<file path="src/rtl/branch_resolver_if.sv">
// EX->resolver resolution bus, IF lookup port and redirect back to fetch.
// Stat counters are present only when BR_STATS_EN is defined.
interface branch_resolver_if;
  logic        res_valid;
  logic [31:0] res_pc4;
  logic        res_taken;
  logic [31:0] res_target;
  logic        res_pred_taken;
  logic [31:0] res_pred_target;
  logic [31:0] lookup_pc4;
  logic        lookup_hit;
  logic [31:0] lookup_target;
  logic        redirect;
  logic [31:0] redirect_pc;
`ifdef BR_STATS_EN
  logic [31:0] stat_branches;
  logic [31:0] stat_mispredicts;
`endif

  modport master (
`ifdef BR_STATS_EN
    input  stat_branches, stat_mispredicts,
`endif
    output res_valid, res_pc4, res_taken, res_target, res_pred_taken, res_pred_target,
    output lookup_pc4,
    input  lookup_hit, lookup_target, redirect, redirect_pc
  );

  modport slave (
`ifdef BR_STATS_EN
    output stat_branches, stat_mispredicts,
`endif
    input  res_valid, res_pc4, res_taken, res_target, res_pred_taken, res_pred_target,
    input  lookup_pc4,
    output lookup_hit, lookup_target, redirect, redirect_pc
  );
endinterface

</file>
<file path="src/rtl/branch_resolver.sv">
// Branch resolution: mispredict detect, registered redirect, direct-mapped BTB
// with 2-bit counters. Optional stat counters under BR_STATS_EN.
module branch_resolver #(
  parameter int IDX_BITS = 4
) (
  input logic            clk,
  input logic            rst,
  branch_resolver_if.slave br
);
  localparam int ENTRIES = 1 << IDX_BITS;
  localparam int TAG_W   = 30 - IDX_BITS;

  typedef struct packed {
    logic             valid;
    logic [TAG_W-1:0] tag;
    logic [31:0]      target;
    logic [1:0]       ctr;
  } btb_entry_t;

  btb_entry_t btb [ENTRIES];

  logic        redirect_q;
  logic [31:0] redirect_pc_q;

  // fetch-side lookup, purely combinational on current table state
  logic [IDX_BITS-1:0] lk_idx;
  logic [TAG_W-1:0]    lk_tag;
  logic                lk_match;
  assign lk_idx   = br.lookup_pc4[IDX_BITS+1:2];
  assign lk_tag   = br.lookup_pc4[31:IDX_BITS+2];
  assign lk_match = btb[lk_idx].valid && (btb[lk_idx].tag == lk_tag);
  assign br.lookup_hit    = lk_match && btb[lk_idx].ctr[1];
  assign br.lookup_target = br.lookup_hit ? btb[lk_idx].target : 32'b0;

  // resolution side; anything arriving during a redirect is wrong-path
  logic [IDX_BITS-1:0] wr_idx;
  logic [TAG_W-1:0]    wr_tag;
  logic                wr_match, accept, mispredict;
  assign wr_idx     = br.res_pc4[IDX_BITS+1:2];
  assign wr_tag     = br.res_pc4[31:IDX_BITS+2];
  assign wr_match   = btb[wr_idx].valid && (btb[wr_idx].tag == wr_tag);
  assign accept     = br.res_valid && !redirect_q;
  assign mispredict = (br.res_taken != br.res_pred_taken) ||
                      (br.res_taken && (br.res_pred_target != br.res_target));

  logic unused_pc_lsbs;
  assign unused_pc_lsbs = ^{br.res_pc4[1:0], br.lookup_pc4[1:0]};

  always_ff @(posedge clk) begin
    if (!rst) begin
      for (int i = 0; i < ENTRIES; i++) begin
        btb[i].valid <= 1'b0;
        btb[i].ctr   <= 2'b00;
      end
      redirect_q    <= 1'b0;
      redirect_pc_q <= 32'b0;
    end else begin
      redirect_q <= accept && mispredict;
      if (accept && mispredict)
        redirect_pc_q <= br.res_taken ? br.res_target : br.res_pc4;
      if (accept) begin
        if (br.res_taken) begin
          if (wr_match) begin
            btb[wr_idx].ctr    <= (btb[wr_idx].ctr == 2'b11) ? 2'b11 : btb[wr_idx].ctr + 2'd1;
            btb[wr_idx].target <= br.res_target;
          end else begin
            btb[wr_idx] <= '{valid: 1'b1, tag: wr_tag, target: br.res_target, ctr: 2'b10};
          end
        end else if (wr_match) begin
          btb[wr_idx].ctr <= (btb[wr_idx].ctr == 2'b00) ? 2'b00 : btb[wr_idx].ctr - 2'd1;
        end
      end
    end
  end

  assign br.redirect    = redirect_q;
  assign br.redirect_pc = redirect_pc_q;

`ifdef BR_STATS_EN
  logic [31:0] branches_q, mispredicts_q;
  always_ff @(posedge clk) begin
    if (!rst) begin
      branches_q    <= 32'b0;
      mispredicts_q <= 32'b0;
    end else if (accept) begin
      branches_q <= branches_q + 32'd1;
      if (mispredict) mispredicts_q <= mispredicts_q + 32'd1;
    end
  end
  assign br.stat_branches    = branches_q;
  assign br.stat_mispredicts = mispredicts_q;
`endif
endmodule

</file>
<file path="src/flat_wrapper.sv">
// flat-port wrapper written by rule: the top's interface ports become plain ports
module branch_resolver_flat 
#(
  parameter int IDX_BITS = 4
)
  (clk, rst, br_res_valid, br_res_pc4, br_res_taken, br_res_target, br_res_pred_taken, br_res_pred_target, br_lookup_pc4, br_lookup_hit, br_lookup_target, br_redirect, br_redirect_pc);
  branch_resolver_if br_i ();
  input logic clk;
  input logic rst;
  input wire logic [$bits(br_i.res_valid)-1:0] br_res_valid;
  input wire logic [$bits(br_i.res_pc4)-1:0] br_res_pc4;
  input wire logic [$bits(br_i.res_taken)-1:0] br_res_taken;
  input wire logic [$bits(br_i.res_target)-1:0] br_res_target;
  input wire logic [$bits(br_i.res_pred_taken)-1:0] br_res_pred_taken;
  input wire logic [$bits(br_i.res_pred_target)-1:0] br_res_pred_target;
  input wire logic [$bits(br_i.lookup_pc4)-1:0] br_lookup_pc4;
  output wire logic [$bits(br_i.lookup_hit)-1:0] br_lookup_hit;
  output wire logic [$bits(br_i.lookup_target)-1:0] br_lookup_target;
  output wire logic [$bits(br_i.redirect)-1:0] br_redirect;
  output wire logic [$bits(br_i.redirect_pc)-1:0] br_redirect_pc;
  assign br_i.res_valid = br_res_valid;
  assign br_i.res_pc4 = br_res_pc4;
  assign br_i.res_taken = br_res_taken;
  assign br_i.res_target = br_res_target;
  assign br_i.res_pred_taken = br_res_pred_taken;
  assign br_i.res_pred_target = br_res_pred_target;
  assign br_i.lookup_pc4 = br_lookup_pc4;
  assign br_lookup_hit = br_i.lookup_hit;
  assign br_lookup_target = br_i.lookup_target;
  assign br_redirect = br_i.redirect;
  assign br_redirect_pc = br_i.redirect_pc;
  branch_resolver #(.IDX_BITS(IDX_BITS)) u_core (.clk(clk), .rst(rst), .br(br_i));
endmodule
</file>
<file path="config.mk">
export PLATFORM = asap7
export DESIGN_NAME = branch_resolver_flat
export DESIGN_NICKNAME = d
export VERILOG_FILES = /design/src/rtl/branch_resolver_if.sv /design/src/rtl/branch_resolver.sv /design/src/flat_wrapper.sv
export SDC_FILE = /design/constraint.sdc
export NUM_CORES = 1
export LEC_CHECK = 0
export ABC_CLOCK_PERIOD_IN_PS = 530
export BUFFER_PORTS_ARGS = -buffer_cell BUFx4_ASAP7_75t_R
export CAP_MARGIN = 10
export CORE_MARGIN = 1
export CORE_UTILIZATION = 55
export CORNER = TC
export DETAILED_ROUTE_END_ITERATION = 6
export PLACE_DENSITY = 0.77
export SYNTH_ARGS = -nofsm -noshare
export SYNTH_HDL_FRONTEND = slang
export SYNTH_SLANG_ARGS = --single-unit
</file>
<file path="constraint.sdc">
# times in ps, capacitances in fF
create_clock -name clk -period 530 [get_ports clk]
set_clock_uncertainty 20 [all_clocks]
set_input_delay 53 -clock clk [delete_from_list [all_inputs] [get_ports clk]]
set_output_delay 53 -clock clk [all_outputs]
set_load 2 [all_outputs]
</file>
==> flow_summary.yaml, run 1 <==
logic_synthesis:
  yosys_warnings: 1
  synth_ff_type: "DFFHQNx1"
  synth_cells: 6890
  synthArstFlopShare_pct: 0
  netlist_area_um2: 817
  synth.distinct_cells: 41
  synth.net_count: 7023
  yosys-top-cells-area: "DFFHQNx1 (36%), OA211x2 (10%), AO21x1 (9.9%)"
  avgSynthCellArea_um2: 0.119
  synth_top_area_share_pct: 36.0
  ys_ff_latch: 1009
  synth_area_leader_cell: "DFFHQNx1"
  seq_area_frac_synth_pct: 36.0
die:
  dieHeight_um: 40.5
  core-area_um2: 1480
  row_count: 142
  io_pins: 199
  dieArea_um2: 1640
  die_x_um: 40.5
  initial_core_util_pct: 55.3
cells_and_area:
  design_area_um2: 906
  antennaDiodeCount: 0
  multi_input_area_um2: 442
  mostFrequentLayoutCells: "DFFHQNx1 (1,009), AO21x1 (918), OA211x2 (720)"
  regArea_um2: 294
  drive_above_1_share_pct: 29.1
  final_common_cell: "DFFHQNx1"
  area_growth_pct: 10.9
  stdcell_count: 7605
  nFillCells: 7404
  fin_nets: 7338
critical_path:
  worstPathArrival_ps: 558
  ff2ff_path_depth: 14
  crit_fanout: 6
  endpoint_kind: "primary output"
  path_class: "reg -> out"
  start_kind: "flip-flop"
  required_ps: 457
clocking:
  cts_tree: "built"
  clkTransAtPathRegs_ps: 19
  htreeDepth: 2
  cts_max_path_buffers: 3
  worstSkewPairLatency_ps: 121
  cts.sinks: 1009
  cts_buffers: 55
  root_buffer: "BUFx8"
place:
  place_hpwl_um: 16300
  io_buffers: 196
  placed_area_um2: 852
  dp_cells: 7277
  place_congestion: 0.662
drt:
  dr_wl_m3_um: 12100
  drc: 0
  wl_m2_um: 7310
  routedWlPerCell_um: 3.30
  wirelength_um: 25100
  drtIter0Drc: 2044
  num_vias: 67600
  m4_length_um: 4480
  via_per_inst: 8.89
  first_pass_iters: 7
  highest_layer: "M7"
  antenna_left: 0
flow_run:
  maxCapViolCount: 0
worst_hold_path:
  min_path_cells: 4
  min_path_type: "in -> reg"
timing:
  fin_crit_sh_pct: 119
  layout_min_cycle_time_ps: 631
  slew_violations: 46
  hold_viol_final: 0
  final-setup-viol-count: 330
  post-route-worst-setup-slack_ps: -101
  relSlewSlack_pct: -9.75
  grt_setup_unrepaired: "yes"
  fmax_mhz: 1580
  worst_slew_pin_slew_ps: 351
global_routing:
  overflow: 0
  track_usage_pct: 17.2
  grt_pass1_wl_um: 34800
  first_global_vias: 56500
  grt_max_degree: 144
status:
  status: "finished, violations left"
  violations: "slew limit, setup timing"
pwr:
  powerDensity_nw_per_um2: 6980
  power.leakage_uw: 0.857
  ir_drop_mv: 3.18
==> synth_stat cells (all sizes together), types with 21 or more instances <==
library cell  instances
OR3                 304
OA211               720
AND3                567
XOR2                 21
AO21                921
AND2                 79
BUF                 695
NAND2               680
OR5                  34
INV                 651
AOI21               157
AND4                 23
NOR2                546
DFFHQN             1009
OA21                151
OR4                  40
OAI21               152
==> flip-flops by register name, indices dropped and copies added, names as in the netlist <==
| register | flops |
|---|---|
| u_core.br.redirect_pc | 32 |
| u_core.br.redirect | 1 |
| u_core.btb | 976 |
==> area by class of cell <==
type,count,area share (%)
clock buffers,88,2.43
clock inverters,13,0.257
inverters,651,3.16
multi-input cells,4535,48.8
flip-flops and latches,1009,32.5
well taps,356,1.15
repair buffers,953,11.7
==> layer usage <==
| metal | vias to the layer above | GRT usage (%) |
|---|---|---|
| M7 | - | 0.315 |
| M6 | 10 | 0.112 |
| M5 | 52 | 4.96 |
| M4 | 789 | 5.78 |
| M3 | 6563 | 35.3 |
| M2 | 36100 | 37.4 |
| M1 | 24100 | - |
==> critical path, stage by stage, from the launching register on <==
cell and delay (ps):
DFFHQNx1 62, INVx1 25, OA211x2 36, OR3x1 29, AND3x1 19, AO21x1 28, XNOR2x2 30, AND4x1 29
AND4x1 33, AND4x2 42, BUFx12f 21, BUFx12f 24, OA21x2 26, BUFx6f 16
==> through the flow <==
step	TNS (ps)	hold slack, ps	total power, uW	worst slack, ps	util, %
after global placement	-17651	36.1	4570	-52.2	57.7
after CTS	-3175	0.0348	6270	-99.3	60.3
after global routing	-7839	1.73	6440	-116	61.4
after detailed placement	-17444	36.3	4590	-51.0	57.7
after floorplan	-6.77	33.3	4330	-0.278	-
final	-6984	6.53	6330	-101	61.4
==> worst paths after layout <==
kind	from	to	slack, ps
setup / recovery	u_core.btb[14][43]	br_lookup_target[26]	-101
hold / removal	br_res_pc4[10]	u_core.btb[14][38]	7
setup reg to reg	u_core.btb[1][36]	u_core.btb[1][35]	-30
hold reg to reg	u_core.btb[14][60]	u_core.btb[14][60]	37
==> what timing repair did <==
item | 4_1_cts | 5_1_grt
setup endpoints to repair | 33 | 261
pin swaps | 9 | 156
cloned | 4 | 35
hold endpoints to repair | 786 | 1
setup buffers | 25 | 44
hold buffers | 122 | 1
gates resized for setup | 82 | 139
==> where the power goes <==
part | internal [uW] | switching, uW | leakage [uW]
combinational | 831 | 708 | 0.595
clock | 885 | 842 | 0.0361
sequential | 2800 | 255 | 0.225
total | 4520 | 1810 | 0.857
==> kinds of logic (layout without fill, tap and decap cells) <==
kind of cell	count (synthesis)	after routing	share of synthesized area, %
AND/OR/NAND/NOR	2326	2326	25.6
XOR/XNOR	40	40	0.785
flip-flops	1009	1009	36.0
adder cells (fa/ha/maj)	1	1	0.0161
buffers and inverters	1346	1705	9.90
AO/OA/AOI/OAI	2168	2168	27.7
No activity file was read; power rests on OpenSTA's default activity.
==> run 2: changes to the inputs <==
--- a/config.mk
+++ b/config.mk
@@ -8,11 +8,13 @@
 export ABC_CLOCK_PERIOD_IN_PS = 530
 export BUFFER_PORTS_ARGS = -buffer_cell BUFx4_ASAP7_75t_R
 export CAP_MARGIN = 10
+export CELL_PAD_IN_SITES_DETAIL_PLACEMENT = 1
+export CELL_PAD_IN_SITES_GLOBAL_PLACEMENT = 1
 export CORE_MARGIN = 1
-export CORE_UTILIZATION = 55
+export CORE_UTILIZATION = 45
 export CORNER = TC
 export DETAILED_ROUTE_END_ITERATION = 6
-export PLACE_DENSITY = 0.77
+export PLACE_DENSITY_LB_ADDON = 0.1
 export SYNTH_ARGS = -nofsm -noshare
 export SYNTH_HDL_FRONTEND = slang
 export SYNTH_SLANG_ARGS = --single-unit
==> run 2 against run 1 <==
Combinational power is 3% higher. Die area is 21% higher. Flip-flop and latch count stayed put. Critical path depth is 1 lower. First-iteration DRC count is 18% lower. Hold slack better by 6.6 ps. Via count is 1.8% higher. Critical path type unchanged. Clock power is 25% higher. The flow finishes with violations (setup timing). Power is 7.6% higher. Largest cell class unchanged.
==> flow_summary.yaml, run 2 (synthesized netlist as in run 1, its figures left out) <==
timing:
  relSlewSlack_pct: 10.5
  grt_setup_unrepaired: "yes"
  fmax_mhz: 1590
  final-setup-viol-count: 135
  slew_violations: 0
  fin_crit_sh_pct: 119
  hold_viol_final: 0
  layout_min_cycle_time_ps: 630
  worst_slew_pin_slew_ps: 286
  post-route-worst-setup-slack_ps: -99.9
cells_and_area:
  largest_register_ffs: 976
  fin_nets: 7416
  area_growth_pct: 12.6
  final_common_cell: "DFFHQNx1"
  drive_above_1_share_pct: 29.8
  antennaDiodeCount: 0
  nFillCells: 12400
  top_register: "u_core.btb"
  mostFrequentLayoutCells: "DFFHQNx1 (1,009), AO21x1 (918), OA211x2 (720)"
  stdcell_count: 7719
clocking:
  cts_buffers: 57
  worstSkewPairLatency_ps: 106
  clkTransAtPathRegs_ps: 19
  root_buffer: "BUFx16f"
  cts_tree: "built"
  cts.sinks: 1009
  htreeDepth: 2
  cts_max_path_buffers: 3
pwr:
  p_total_uw: 6800
  powerDensity_nw_per_um2: 7400
  power.leakage_uw: 0.871
  ir_drop_mv: 4.60
die:
  core-area_um2: 1800
  dieArea_um2: 1990
  die_x_um: 44.6
  dieHeight_um: 44.6
  initial_core_util_pct: 45.3
  io_pins: 199
  row_count: 157
worst_hold_path:
  min_path_cells: 4
  min_path_type: "in -> reg"
  holdPathEnd: "u_core.btb[7][57]"
  hold_start: "br_res_pc4[29]"
critical_path:
  path_class: "reg -> out"
  required_ps: 457
  crit_fanout: 23
  ff2ff_path_depth: 14
  worstPathArrival_ps: 557
  timing.rr.start: "u_core.btb[7][55]"
  crit_start: "u_core.btb[14][55]"
  endpoint_kind: "primary output"
  rrSetupSlack_ps: -10
  r2r-end: "u_core.btb[0][38]"
  start_kind: "flip-flop"
place:
  place_congestion: 0.632
  place_hpwl_um: 19400
  dp_cells: 7428
  io_buffers: 196
drt:
  dr_wl_m3_um: 14600
  first_pass_iters: 6
  wirelength_um: 29000
  routedWlPerCell_um: 3.76
  drc: 0
  m4_length_um: 3070
  via_per_inst: 8.92
  antenna_left: 0
  wl_m2_um: 10300
  num_vias: 68800
  drtIter0Drc: 1670
global_routing:
  grt_max_degree: 159
  grt_pass1_wl_um: 39800
  first_global_vias: 59300
  track_usage_pct: 16.6
  overflow: 0
flow_run:
  maxCapViolCount: 0
status:
  status: "finished, violations left"
  violations: "setup timing"
run 2: worst max path at each step:
stage	end
detailed placement	br_lookup_target[30]
global placement	br_lookup_target[26]
finish	br_lookup_target[30]
CTS	br_lookup_target[3]
global route	br_lookup_target[26]
floorplan	u_core.btb[9][34]
run 2: stage by stage:
| step | worst slack, ps | util [%] | cell area (um^2) | hold WS [ps] | setup TNS (ps) |
|---|---|---|---|---|---|
| after floorplan | -0.278 | - | 817 | 33.3 | -6.77 |
| after global placement | -92.0 | 47.9 | 864 | 34.7 | -26807 |
| after detailed placement | -91.7 | 47.9 | 864 | 35.5 | -27785 |
| after CTS | -112 | 50.4 | 909 | 0.177 | -3385 |
| after global routing | -118 | 51.0 | 920 | 7.11 | -4070 |
| final | -99.9 | 51.0 | 920 | 13.1 | -3466 |
run 2: report_power, final:
| group | internal (uW) | switching, uW | leakage, uW |
|---|---|---|---|
| sequential | 2810 | 254 | 0.225 |
| clock | 1290 | 875 | 0.0509 |
| combinational | 845 | 732 | 0.595 |
run 2: layout make-up:
cell class | instances | area [um^2] | share of cell area, %
multi-input cells | 4536 | 442 | 48.0
well taps | 393 | 11.5 | 1.25
clock buffers | 85 | 30.3 | 3.29
repair buffers | 1028 | 111 | 12.1
inverters | 651 | 28.6 | 3.11
flip-flops and latches | 1009 | 294 | 32.0
clock inverters | 17 | 2.33 | 0.254
run 2: repair_timing:
action,CTS,global route
pin swaps,2,101
endpoints found under the hold margin,648,0
setup endpoints to repair,33,287
gates cloned,1,17
resized for setup,64,107
setup buffers,12,31
hold buffers,130,0
run 2: per-layer routing:
| layer | global-route usage [%] | part of all wire, % | vias to the layer above |
|---|---|---|---|
| M5 | 3.77 | 3.4 | 19 |
| M7 | 0.224 | 0.15 | - |
| M6 | 0.0552 | 0.076 | 10 |
| M1 | - | - | 24300 |
| M4 | 2.91 | 11 | 471 |
| M3 | 35.9 | 50 | 4597 |
| M2 | 37.8 | 35 | 39400 |
run 2: worst max-delay path: stages, from the launching register on:
cell,delay [ps]
DFFHQNx1,60
INVx1,16
OA211x2,32
OR3x1,31
AND3x1,17
OR2x2,22
XNOR2x2,35
AND4x1,37
AND5x1,48
AND4x2,51
BUFx12f,29
OA21x2,33
BUFx6f,17
==> run 3: changes to the inputs <==
--- a/config.mk
+++ b/config.mk
@@ -14,7 +14,7 @@
 export CORE_UTILIZATION = 45
 export CORNER = TC
 export DETAILED_ROUTE_END_ITERATION = 6
-export PLACE_DENSITY_LB_ADDON = 0.1
+export PLACE_DENSITY = 0.85
 export SYNTH_ARGS = -nofsm -noshare
 export SYNTH_HDL_FRONTEND = slang
 export SYNTH_SLANG_ARGS = --single-unit
==> run 3 against run 2 <==
The flow still finishes with violations (setup timing). Cell area down 1.5%. Die area is the same. Flip-flop and latch count is the same. First-iteration DRC count rose by 6.6%. Sequential power hardly changed. Critical path depth did not move. Power decreased by 1.0%. Combinational power is 3% lower. Register-to-register slack worse by 16 ps. Largest power group unchanged.
==> flow_summary.yaml, run 3 (synthesized netlist as in run 1, its figures left out) <==
critical_path:
  start_kind: "flip-flop"
  slowest_stage: "DFFHQNx1"
  ff2ff_path_depth: 14
  worstPathArrival_ps: 558
  path_common_cell: "AND4x2"
  endpoint_kind: "primary output"
  crit_fanout: 23
  required_ps: 457
  timing.rr.start: "u_core.btb[11][53]"
  rrSetupSlack_ps: -26
  crit_path_cell_trace: "NAND2x1 -> OA211x2 -> OR3x1 -> AND3x1 -> OR2x2 -> XNOR2x2 -> AND4x2 -> AND5x1 -> AND4x2 -> BUFx12f -> OA21x2 -> BUFx6f"
  cp_slowest_stage_delay_ps: 68
  path_class: "reg -> out"
  r2r-end: "u_core.btb[9][47]"
timing:
  slew_violations: 0
  hold_viol_final: 0
  layout_min_cycle_time_ps: 631
  worst_slew_pin_slew_ps: 292
  fin_crit_sh_pct: 119
  fmax_mhz: 1590
  grt_setup_unrepaired: "yes"
  relSlewSlack_pct: 8.86
  post-route-worst-setup-slack_ps: -101
  final-setup-viol-count: 387
status:
  status: "finished, violations left"
  violations: "setup timing"
cells_and_area:
  antennaDiodeCount: 0
  mostFrequentLayoutCells: "DFFHQNx1 (1,009), AO21x1 (921), OA211x2 (720)"
  final_common_cell: "DFFHQNx1"
  top_register: "u_core.btb"
  design_area_um2: 906
  fin_nets: 7288
  largest_register_ffs: 976
  area_growth_pct: 10.9
  drive_above_1_share_pct: 28.5
flow_run:
  maxCapViolCount: 0
drt:
  wirelength_um: 27600
  first_pass_iters: 5
  drtIter0Drc: 1781
  via_per_inst: 9.04
  antenna_left: 0
  routedWlPerCell_um: 3.64
  num_vias: 68600
  drc: 0
place:
  place_hpwl_um: 18300
  placed_area_um2: 854
  place_ws_ps: -71.2
  place_congestion: 0.637
  io_buffers: 196
pwr:
  power.leakage_uw: 0.844
  powerDensity_nw_per_um2: 7430
  ir_drop_mv: 4.77
clocking:
  cts_max_path_buffers: 3
  root_buffer: "BUFx16f"
  cts.sinks: 1009
  htreeDepth: 2
  cts_buffers: 55
  cts_tree: "built"
  clkTransAtPathRegs_ps: 19
  worstSkewPairLatency_ps: 103
worst_hold_path:
  min_path_type: "in -> reg"
  min_path_cells: 3
  hold_start: "br_res_target[19]"
  holdPathEnd: "u_core.btb[2][21]"
global_routing:
  first_global_vias: 60400
  overflow: 0
  grt_max_degree: 126
  grt_pass1_wl_um: 38400
  track_usage_pct: 15.7
die:
  die_x_um: 44.6
  core-area_um2: 1800
  initial_core_util_pct: 45.3
  row_count: 157
  dieArea_um2: 1990
  io_pins: 199
  dieHeight_um: 44.6
==> run 3: cell count changes in the layout (fill, tap and decap cells not counted), sizes merged <==
cell,previous run,this run
BUF,1113,987
CKINVDC,3,4
INV,665,662
NAND2,680,681
OA21,152,151
==> run 3: worst max-delay path by stage <==
stage	slack, ps	endpoint	from
5_1_grt	-108	br_lookup_target[26]	u_core.btb[7][55]
4_1_cts	-102	br_lookup_target[24]	u_core.btb[9][49]
2_1_floorplan	-0.3	u_core.btb[9][34]	br_res_pc4[2]
3_3_place_gp	-65	br_lookup_target[26]	br_lookup_pc4[3]
3_5_place_dp	-71	br_lookup_target[24]	br_lookup_pc4[3]
6_report	-101	br_lookup_target[26]	u_core.btb[1][55]
==> run 3: cell type report <==
class                   instances  area, um^2
repair buffers                902        97.8
clock buffers                  85        29.3
well taps                     393        11.5
fillers                     12000         898
flip-flops and latches       1009         294
multi-input cells            4536         442
inverters                     651        28.6
clock inverters                15        2.73
==> run 3: layer usage <==
| layer | routed length [um] | share of wire, % | global-route usage (%) | vias up |
|---|---|---|---|---|
| M1 | - | - | - | 24000 |
| M2 | 8510 | 31 | 34.7 | 38000 |
| M3 | 13600 | 49 | 33.2 | 5893 |
| M4 | 4290 | 16 | 4.67 | 635 |
| M5 | 1100 | 4.0 | 3.67 | 26 |
| M6 | 53 | 0.19 | 0.0828 | 12 |
| M7 | 39 | 0.14 | 0.111 | - |
==> run 3: where the power goes <==
part	total, uW	internal, uW	switching, uW
registers	3070	2810	265
logic	1540	819	724
clock network	2120	1250	869
total	6730	4870	1860
==> run 3: per-stage QoR <==
step                util, %  hold WS, ps  std cells  power [uW]  setup TNS, ps
floorplan                 -         33.3       6890        4330          -6.77
global placement       47.4         36.2       7307        4590         -20902
detailed placement     47.4         37.1       7307        4620         -22676
CTS                    49.8        0.145       7538        6690          -3156
global route           50.2         3.94       7591        6850          -7841
finish                 50.2         7.83       7591        6730          -7195
==> run 3: repair_timing <==
item | CTS | global route
pin swaps | 0 | 98
cloned | 0 | 20
setup buffers | 5 | 33
setup endpoints to repair | 33 | 88
hold buffers | 126 | 0
hold endpoints to repair | 603 | 0
resized for setup | 63 | 81
==> run 3: critical path: cells and delay by family, from the launching register on <==
| kind | cells | cell delay (ps) |
|---|---|---|
| flops | 1 | 68 |
| xor+xnor | 1 | 33 |
| buf+inv | 2 | 44 |
| simple gates | 7 | 222 |
| compound gates | 2 | 70 |
